## src/rtl/addr_shift_reg.sv

```systemverilog
// addr_shift_reg: collects the MSB-first I2C word-address bytes into a
// shadow register and hands the completed start address to the address mux
// atomically, together with a one-clock load strobe. It also raises an ACK
// request for the bus controller after each address byte.
module addr_shift_reg #(
  parameter int ADDR_WIDTH = 16
) (
  input  logic                  clk,
  input  logic                  resetN,
  input  logic                  sdaIn,
  input  logic                  sclRise,
  input  logic                  startDet,
  input  logic                  stopDet,
  input  logic                  addrPhaseEn,
  output logic [ADDR_WIDTH-1:0] shiftRegOut,
  output logic                  selStartAddr,
  output logic                  ackReq,
  output logic                  byteDone,
  output logic                  busy
);

  // Number of address bytes follows from the width and cannot be overridden.
  localparam int ADDR_BYTES = ADDR_WIDTH / 8;
  localparam int BYTE_CNT_W = (ADDR_BYTES > 1) ? $clog2(ADDR_BYTES) : 1;
  localparam logic [BYTE_CNT_W-1:0] LAST_BYTE = BYTE_CNT_W'(ADDR_BYTES - 1);
  localparam logic [BYTE_CNT_W-1:0] BYTE_ONE  = BYTE_CNT_W'(1);

  typedef enum logic [1:0] {
    ST_IDLE  = 2'd0,
    ST_SHIFT = 2'd1,
    ST_ACK   = 2'd2,
    ST_DONE  = 2'd3
  } state_t;

  state_t                  state_q, state_d;
  logic [ADDR_WIDTH-1:0]   shadow_q, shadow_d;
  logic [2:0]              bit_cnt_q, bit_cnt_d;
  logic [BYTE_CNT_W-1:0]   byte_cnt_q, byte_cnt_d;
  logic [ADDR_WIDTH-1:0]   shift_reg_out_q, shift_reg_out_d;
  logic                    sel_start_addr_q, sel_start_addr_d;
  logic                    ack_req_q, ack_req_d;
  logic                    byte_done_q, byte_done_d;
  logic                    busy_q, busy_d;

  logic                    bus_event_s;

  assign bus_event_s = startDet | stopDet;

  // Next-state and next-output computation for the address deserializer.
  always_comb begin
    state_d          = state_q;
    shadow_d         = shadow_q;
    bit_cnt_d        = bit_cnt_q;
    byte_cnt_d       = byte_cnt_q;
    shift_reg_out_d  = shift_reg_out_q;
    sel_start_addr_d = 1'b0;
    byte_done_d      = 1'b0;

    case (state_q)
      ST_IDLE: begin
        if (bus_event_s) begin
          state_d = ST_IDLE;
        end else if (addrPhaseEn) begin
          state_d    = ST_SHIFT;
          shadow_d   = '0;
          bit_cnt_d  = 3'd0;
          byte_cnt_d = '0;
        end else begin
          state_d = ST_IDLE;
        end
      end

      ST_SHIFT: begin
        if (bus_event_s || !addrPhaseEn) begin
          // Abort: drop the partial address, keep the last good one.
          state_d    = ST_IDLE;
          shadow_d   = '0;
          bit_cnt_d  = 3'd0;
          byte_cnt_d = '0;
        end else if (sclRise) begin
          shadow_d = {shadow_q[ADDR_WIDTH-2:0], sdaIn};
          if (bit_cnt_q == 3'd7) begin
            bit_cnt_d   = 3'd0;
            byte_done_d = 1'b1;
            state_d     = ST_ACK;
          end else begin
            bit_cnt_d = bit_cnt_q + 3'd1;
          end
        end else begin
          state_d = ST_SHIFT;
        end
      end

      ST_ACK: begin
        if (bus_event_s || !addrPhaseEn) begin
          state_d    = ST_IDLE;
          shadow_d   = '0;
          bit_cnt_d  = 3'd0;
          byte_cnt_d = '0;
        end else if (sclRise) begin
          // ACK bit clock: SDA belongs to us here, so it is not sampled.
          byte_cnt_d = byte_cnt_q + BYTE_ONE;
          if (byte_cnt_q == LAST_BYTE) begin
            shift_reg_out_d  = shadow_q;
            sel_start_addr_d = 1'b1;
            state_d          = ST_DONE;
          end else begin
            state_d = ST_SHIFT;
          end
        end else begin
          state_d = ST_ACK;
        end
      end

      ST_DONE: begin
        if (bus_event_s || !addrPhaseEn) begin
          state_d = ST_IDLE;
        end else begin
          state_d = ST_DONE;
        end
      end

      default: begin
        state_d    = ST_IDLE;
        shadow_d   = '0;
        bit_cnt_d  = 3'd0;
        byte_cnt_d = '0;
      end
    endcase

    // Status outputs are registered views of the state being entered.
    ack_req_d = (state_d == ST_ACK);
    busy_d    = (state_d == ST_SHIFT) || (state_d == ST_ACK);
  end

  // State, counters, shadow and registered outputs with synchronous reset.
  always_ff @(posedge clk) begin
    if (!resetN) begin
      state_q          <= ST_IDLE;
      shadow_q         <= '0;
      bit_cnt_q        <= 3'd0;
      byte_cnt_q       <= '0;
      shift_reg_out_q  <= '0;
      sel_start_addr_q <= 1'b0;
      ack_req_q        <= 1'b0;
      byte_done_q      <= 1'b0;
      busy_q           <= 1'b0;
    end else begin
      state_q          <= state_d;
      shadow_q         <= shadow_d;
      bit_cnt_q        <= bit_cnt_d;
      byte_cnt_q       <= byte_cnt_d;
      shift_reg_out_q  <= shift_reg_out_d;
      sel_start_addr_q <= sel_start_addr_d;
      ack_req_q        <= ack_req_d;
      byte_done_q      <= byte_done_d;
      busy_q           <= busy_d;
    end
  end

  assign shiftRegOut  = shift_reg_out_q;
  assign selStartAddr = sel_start_addr_q;
  assign ackReq       = ack_req_q;
  assign byteDone     = byte_done_q;
  assign busy         = busy_q;

endmodule
```

## config.mk

```make
export PLATFORM = asap7
export DESIGN_NAME = addr_shift_reg
export DESIGN_NICKNAME = d
export VERILOG_FILES = /design/src/rtl/addr_shift_reg.sv
export SDC_FILE = /design/constraint.sdc
export NUM_CORES = 1
export LEC_CHECK = 0
export ABC_AREA = 1
export ABC_CLOCK_PERIOD_IN_PS = 640
export BUFFER_PORTS_ARGS = -buffer_cell BUFx4_ASAP7_75t_R
export CORE_UTILIZATION = 40
export CORNER = TC
export CTS_CLUSTER_DIAMETER = 15
export DETAILED_ROUTE_END_ITERATION = 10
export GPL_TIMING_DRIVEN = 1
export PLACE_DENSITY = 0.7
export SLEW_MARGIN = 20
export SYNTH_ARGS = -nofsm -noshare
export SYNTH_HDL_FRONTEND = slang
export SYNTH_SLANG_ARGS = --single-unit
```

## constraint.sdc

```tcl
# times in ps, capacitances in fF
create_clock -name clk -period 640 [get_ports clk]
set_input_delay 64 -clock clk [delete_from_list [all_inputs] [get_ports clk]]
set_output_delay 64 -clock clk [all_outputs]
set_load 5 [all_outputs]
```

### Word-level counts from Yosys, hierarchy flattened

Cells that the tools add are included.

* add/subtract/negate cells: 2
* equality and inequality tests: 12
* multiplexer cells: 31
* bitwise logic cells: 6
* reduce and logical (&&, ||, !) cells: 10

Operator list (number)
* $mux 16: 5
* $pmux 16 s3: 1
* $mux 3: 6
* $mux 2: 7
* $reduce_and 5->1: 2
* $mux 1: 9
* $pmux 3 s3: 1
* $ne 2x2->1 const B: 4
* $pmux 2 s4: 1
* $reduce_or 4->1: 2
* $eq 2x2->1 const B: 3
* $ne 3x3->1 const B: 2
* $not 1->1: 5
* $eq 2x1->1 const B: 2
* $reduce_and 4->1: 1
* $add 3x1->3 const B: 1
* $eq 3x3->1 const B: 1
* $pmux 1 s3: 1
* $reduce_bool 3->1: 1
* $logic_not 2->1: 1
* $logic_or 1x1->1: 2
* $add 1x1->1 const B: 1
* $logic_not 1->1: 1
* $or 1x1->1: 1

* register bits after elaboration: 42
* output and inout bits: 20

### Depth between registers and ports, before layout

Gate-level depths: netlist of run 1.

* depth after elaboration: 7
* gate-level depth with buffers: 9
* depth with buffers taken out: 9

### Worst setup path before layout of run 1

Ideal clock, no wire load.

* path type: reg2reg
* start: reg state_q[1]
* end: reg shift_reg_out_q[10] (netlist: shiftRegOut[10])
* library setup time: 20.5 ps
* arrival time: 224.5 ps
* required time: 619.5 ps
* path slack: 395.0 ps
* cell stages (with the launch flop): 7
* path through: DFFHQNx1 -> INVx4 -> NAND2x2 -> OR4x2 -> BUFx3 -> AND2x2 -> NOR2x2

* word-level cells in the longest chain between the ends: 2

RTL lines
* from (decl): line 35 `state_t state_q, state_d;`
* from (signal assigned): line 149 `state_q <= state_d;`
* $eq 2x2->1: line 59 `case (state_q)`
* $reduce_and 4->1 (no line)
* to (signal assigned): line 153 `shift_reg_out_q <= shift_reg_out_d;`
* to (decl): line 39 `logic [ADDR_WIDTH-1:0] shift_reg_out_q, shift_reg_out_d;`

Every way passes these cells.
A chain may end at the register's enable or synchronous reset.

### Final worst setup path of run 1

* start: reg state_q[0]
* end: reg bit_cnt_q[0]

* word-level cells in the longest chain between the ends: 3
* elaborated cells on any way between the ends: 10
* classes of those cells: 6 x eq/ne; 1 x mux; 3 x reduce/logical

RTL lines
* $eq 2x1->1 (tied with other cells): line 59
* $ne 3x3->1 (no line) (tied with other cells)
* $reduce_and 5->1 (no line)
* to (signal assigned): line 151 `bit_cnt_q <= bit_cnt_d;`
* to (decl): line 37 `logic [2:0] bit_cnt_q, bit_cnt_d;`

Several ways; a longest one is shown, not always the timed one.

==> out/qor.yml, run 1 <==
outcome: "completed"
setup_viol: 0
nets: 289
start_util_pct: 41.0
crit_arrival_ps: 351
async_flop_share_pct: 0
grt_pass1_wl_um: 828
final-hold-violation-count: 0
synth_xor_area_share_pct: 0
slew_headroom_pct: 46.6
clk_latency_ps: 55
endpoint_kind: "register"
yosys.area_share.simple_pct: 31.5
drt_iter0_markers: 52
row_count: 34
cts_sinks: 42
netlist_top_cells_area: "DFFHQNx1 35%, OAI21x1 12%, AOI21x1 7.3%"
cp_max_fo: 12
fp.dieW_um: 11.4
grt_pass1_vias: 1926
hold_path_class: "input pin to register"
io_pins: 27
dp_hpwl_um: 324
die_h_um: 11.4
cts.clk_slew.worst_paths_ps: 41
synth_top_area_share_pct: 35.0
post-route-util_pct: 44.8
drcViolationCount: 0
wire_per_inst_um: 1.30
cap_violations: 0
ys_types: 25
startpoint_type: "register"
cts_made_buffers: 5
wl_m4_um: 33
fin_crit_ps: 307
synth_cells: 262
yosys.area_share.adder_pct: 0
crit_type: "register to register"
period_share_pct: 47.9
dieArea_um2: 129
syn_nets: 269
cts_setup_buffers: 0
postCtsHoldBufs: 0
clock_tree.root_cell: "BUFx2"
synth_comb_area_leader: "simple AND/OR/NAND/NOR gates"
firstDrtPassIters: 2
peakVddDrop_mv: 1.04
coreArea_um2: 85.3
synth_flop_cell: "DFFHQNx1"
grt_max_degree: 34
avgViaCountPerCell: 5.57
diodes: 0
crit_required_ps: 684
rsz0062_at_grt: "no"
ys_seq_area_share_pct: 35.0
cellPowerDensity_nw_per_um2: 3340
synth_common_cells: "44 x INVx1, 42 x DFFHQNx1, 37 x OAI21x1"
h-tree-depth: 2
synth-compound-area-share_pct: 20.5
fmax_mhz: 3260
synth_most_common_cell: "INVx1"
finalSetupTns_ps: 0
finalClockSkew_ps: 5.83
drive_gt1_share_pct: 31.1
routed_wl_um: 456
area_growth_syn_to_layout_pct: 9.08
antenna_left: 0
place.gp.congestion: 0.490
place.port_buffers: 26
p_leak_nw: 34.2
wl_m2_um: 181
yosysTopAreaCell: "DFFHQNx1"
final-max-slew-violation-count: 0
routed-via-count: 1956
grtUsageTotal_pct: 5.00
overflow: 0
synth_seq_cells: 42
syn_area_um2: 35.0
synth_area_per_cell_um2: 0.134
wl_m3_um: 221
clockBufferDepth: 2
cts_tree: "built"
tightest_slew_ps: 171
yosys_warnings: 1
cts_resized: 0
==> path summary, 6_finish.rpt <==
check | slack [ps] | depth (start not counted) | from | endpoint
worst max-delay path | 333 | 5 | state_q[0] | bit_cnt_q[0]
worst min-delay path | 36 | 3 | sdaIn | shadow_q[0]
worst max register to register | 333 | 5 | state_q[0] | bit_cnt_q[0]
worst min register to register | 56 | 1 | bit_cnt_q[2] | bit_cnt_q[2]
==> stage by stage <==
| stage | setup slack, ps | hold WS [ps] | area [um^2] | std cells | power [mW] |
|---|---|---|---|---|---|
| 4_1_cts | 335 | 34.3 | 38.2 | 351 | 0.129 |
| 5_1_grt | 321 | 30.5 | 38.2 | 351 | 0.132 |
| 3_5_place_dp | 333 | 57.7 | 37.5 | 343 | 0.0930 |
| 2_1_floorplan | 395 | 54.9 | 35.0 | 262 | 0.0927 |
| 6_report | 333 | 35.9 | 38.2 | 351 | 0.127 |
| 3_3_place_gp | 337 | 56.2 | 37.5 | 343 | 0.0930 |
==> critical path, stage by stage, from the launching register on <==
cell      delay [ps]
DFFHQNx1          97
AND2x2            35
AO21x1            21
NOR2x1            68
NAND3x1           44
AND2x2            26
==> layout make-up <==
class | count | area, um^2
clock buffers | 6 | 0.481
fillers | 447 | 47.1
inverters | 51 | 2.45
well taps | 68 | 1.98
flip-flops and latches | 42 | 12.2
multi-input cells | 156 | 18.2
clock inverters | 2 | 0.146
repair buffers | 26 | 2.65
==> flip-flops by register name (all words and copies together) (netlist names) <==
name and cells:
ackReq 1, bit_cnt_q 3, busy 1, byteDone 1
byte_cnt_q 1, selStartAddr 1, shadow_q 16, shiftRegOut 16
state_q 2
==> cells in the final DEF (no fill, tap or decap), types with 14 or more instances in the layout <==
| cell | instances |
|---|---|
| AND2x2 | 20 |
| AOI21x1 | 22 |
| BUFx4 | 26 |
| DFFHQNx1 | 42 |
| INVx1 | 44 |
| NAND2x1 | 14 |
| NAND3x1 | 16 |
| NOR2x1 | 17 |
| NOR2x2 | 17 |
| OAI21x1 | 37 |
==> cell families (layout without fill, tap and decap cells) <==
family / after synthesis / count (layout)
AO/OA/AOI/OAI: 62 / 62
buffers and inverters: 64 / 85
flip-flops: 42 / 42
AND/OR/NAND/NOR: 94 / 94
==> where the power goes <==
group | switching (mW) | internal (mW) | total [mW]
combinational | 0.00853 | 0.00316 | 0.0117
clock | 0.0260 | 0.0121 | 0.0381
sequential | 0.000364 | 0.0772 | 0.0776
==> per-layer routing <==
layer  GRT usage (%)  part of all wire, %
M2              11.0                   40
M3              9.55                   48
M4              1.95                  7.2
M5              2.02                  4.2
M7                 0                    0
M6                 0                    0
No activity file was read; power rests on OpenSTA's default activity.
==> run 2, diff against run 1 <==
--- a/config.mk
+++ b/config.mk
@@ -5,15 +5,15 @@
 export SDC_FILE = /design/constraint.sdc
 export NUM_CORES = 1
 export LEC_CHECK = 0
-export ABC_AREA = 1
-export ABC_CLOCK_PERIOD_IN_PS = 640
+export ABC_AREA = 0
+export ABC_CLOCK_PERIOD_IN_PS = 285
 export BUFFER_PORTS_ARGS = -buffer_cell BUFx4_ASAP7_75t_R
 export CORE_UTILIZATION = 40
 export CORNER = TC
 export CTS_CLUSTER_DIAMETER = 15
 export DETAILED_ROUTE_END_ITERATION = 10
 export GPL_TIMING_DRIVEN = 1
-export PLACE_DENSITY = 0.7
+export PLACE_DENSITY = 0.71
 export SLEW_MARGIN = 20
 export SYNTH_ARGS = -nofsm -noshare
 export SYNTH_HDL_FRONTEND = slang
==> constraint.sdc (replaced) <==
# times in ps, capacitances in fF
create_clock -name clk -period 285 [get_ports clk]
set_input_delay 28.5 -clock clk [delete_from_list [all_inputs] [get_ports clk]]
set_output_delay 28.5 -clock clk [all_outputs]
set_load 5 [all_outputs]
==> run 2 against run 1 <==
  * First-iteration DRC count is 7.7% higher
  * Clock power grew to 2.6 times the previous value
  * Setup slack worse by 310 ps
  * Hold slack worse by 23 ps
  * Sequential cell count stayed put
==> out/qor.yml, run 2 <==
outcome: "completed"
period_share_pct: 90.1
cp_max_fo: 19
p_sw_uw: 66.7
cellPowerDensity_nw_per_um2: 9240
r2r_cells: 3
power_frac_clock_pct: 34.4
peakVddDrop_mv: 2.85
use_m3_pct: 10.1
tightest_slew_ps: 109
grt_max_degree: 50
nets: 235
worstSetupStartpoint: "state_q[0]"
grt_pass1_vias: 1640
cts_tree: "built"
synth_cells: 202
crit_arrival_ps: 311
rr_startpoint: "state_q[0]"
place.port_buffers: 26
total_power_uw: 282
avgViaCountPerCell: 6.25
synth_common_cells: "44 x INVx1, 42 x DFFHQNx1, 19 x AO21x1"
startpoint_type: "register"
p_seq_share_pct: 61.4
drive_gt1_share_pct: 34.9
worstHoldStart: "sdaIn"
antenna_left: 0
crit_type: "register to register"
final_area_um2: 30.5
busiest_layer: "M2"
ff2ff_setup_slack_ps: 28
cp_slowest_cell: "DFFHQNx1"
area_growth_syn_to_layout_pct: 17.2
final_common_cell: "INVx1"
p_int_uw: 215
final-hold-violation-count: 0
dp_hpwl_um: 286
wl_m4_um: 42
wire_per_inst_um: 1.45
clockBufferDepth: 2
r2r-end: "shadow_q[6]"
endpoint_kind: "register"
firstDrtPassIters: 2
drcViolationCount: 0
async_flop_share_pct: 0
combPwrFrac_pct: 4.2
drt_iter0_markers: 56
fp.dieW_um: 10.1
critPathMaxStageDelay_ps: 85
wl_m2_um: 154
cts_made_buffers: 5
die_h_um: 10.1
most-common-layout-cells: "44 x INVx1, 42 x DFFHQNx1, 26 x BUFx4"
hold_depth: 3
cts_sinks: 42
h-tree-depth: 2
cap_violations: 0
finalSetupTns_ps: 0
syn_nets: 209
clk_latency_ps: 55
syn_area_um2: 26.1
synth_seq_cells: 42
start_util_pct: 41.6
hold_path_class: "input pin to register"
p_leak_nw: 30.8
crit_required_ps: 339
ys_types: 23
placedInstanceArea_um2: 29.7
place.gp.congestion: 0.517
worstHoldEndpoint: "shadow_q[0]"
synth_top_area_share_pct: 47.0
diodes: 0
wl_m3_um: 196
overflow: 0
synth_area_per_cell_um2: 0.129
netlist_top_cells_area: "DFFHQNx1 47%, AO32x1 7.6%, OA211x2 7.6%"
ys_seq_area_share_pct: 47.0
finalClockSkew_ps: 5.06
grtUsageTotal_pct: 5.30
postCtsHoldBufs: 1
slew_headroom_pct: 65.9
final-max-slew-violation-count: 0
setup_viol: 0
synth_most_common_cell: "INVx1"
row_count: 29
grt_use_m2_pct: 10.9
cts_resized: 0
synth_flop_cell: "DFFHQNx1"
coreArea_um2: 62.6
clock_tree.root_cell: "BUFx2"
fmax_mhz: 3890
fin_crit_ps: 257
io_pins: 27
routed_wl_um: 415
use_m4_pct: 2.35
cts_setup_buffers: 0
post-route-util_pct: 48.8
grt_pass1_wl_um: 684
yosysTopAreaCell: "DFFHQNx1"
routed-via-count: 1794
sw_frac_of_total_pct: 23.6
dieArea_um2: 101
path_cells: "OA211x2 -> OR4x2 -> AO32x1"
yosys_warnings: 1
rsz0062_at_grt: "no"
cts.clk_slew.worst_paths_ps: 41
==> run 2: cell families (layout without fill, tap and decap cells) <==
| family | count (synthesis) | in the layout | synth area share (%) |
|---|---|---|---|
| AO/OA/AOI/OAI | 63 | 63 | 27.1 |
| buffers and inverters | 58 | 85 | 12.3 |
| flip-flops | 42 | 42 | 47.0 |
| AND/OR/NAND/NOR | 39 | 39 | 13.7 |
==> run 2: area by class of cell <==
cell class	instances	area (um^2)
Timing Repair Buffer	33	3.31
Inverter	44	1.92
Clock inverter	1	0.102
Tap cell	58	1.69
Clock buffer	7	0.642
Fill cell	308	32.0
Multi-Input combinational cell	102	10.6
Sequential cell	42	12.2
==> run 2: metal layers <==
| metal | part of all wire, % | vias to the layer above |
|---|---|---|
| M5 | 4.8 | 0 |
| M3 | 47 | 92 |
| M7 | 0 | - |
| M6 | 0 | 0 |
| M1 | - | 746 |
| M2 | 37 | 931 |
| M4 | 10 | 25 |
==> run 2: worst max-delay path, delay by kind of cell (launching register included) <==
family,cells,cell delay (ps)
compound gates,2,100
simple gates,1,70
flops,1,85
==> run 2: power by group through the flow <==
| stage | logic, mW | registers, mW | clock network (mW) |
|---|---|---|---|
| final | 0.0117 | 0.173 | 0.0972 |
| after global routing | 0.0124 | 0.173 | 0.104 |
| after CTS | 0.0117 | 0.173 | 0.0989 |
| after detailed placement | 0.0115 | 0.181 | 0 |
| after global placement | 0.0115 | 0.181 | 0 |
| after floorplan | 0.00933 | 0.181 | 0 |
==> run 2: how the worst max path moves through the flow <==
stage,end,slack (ps)
final,shadow_q[6],28
after global routing,shiftRegOut[8],22
after CTS,shadow_q[8],29
after detailed placement,shiftRegOut[14],33
after global placement,shiftRegOut[12],35
after floorplan,bit_cnt_q[1],50
==> run 2: metrics by stage <==
step	instances	setup slack, ps	hold slack (ps)
after floorplan	202	49.9	38.9
after global placement	278	35.4	63.6
after detailed placement	278	32.8	63.7
after CTS	287	29.0	11.8
after global routing	287	21.6	8.81
final	287	28.1	13.3
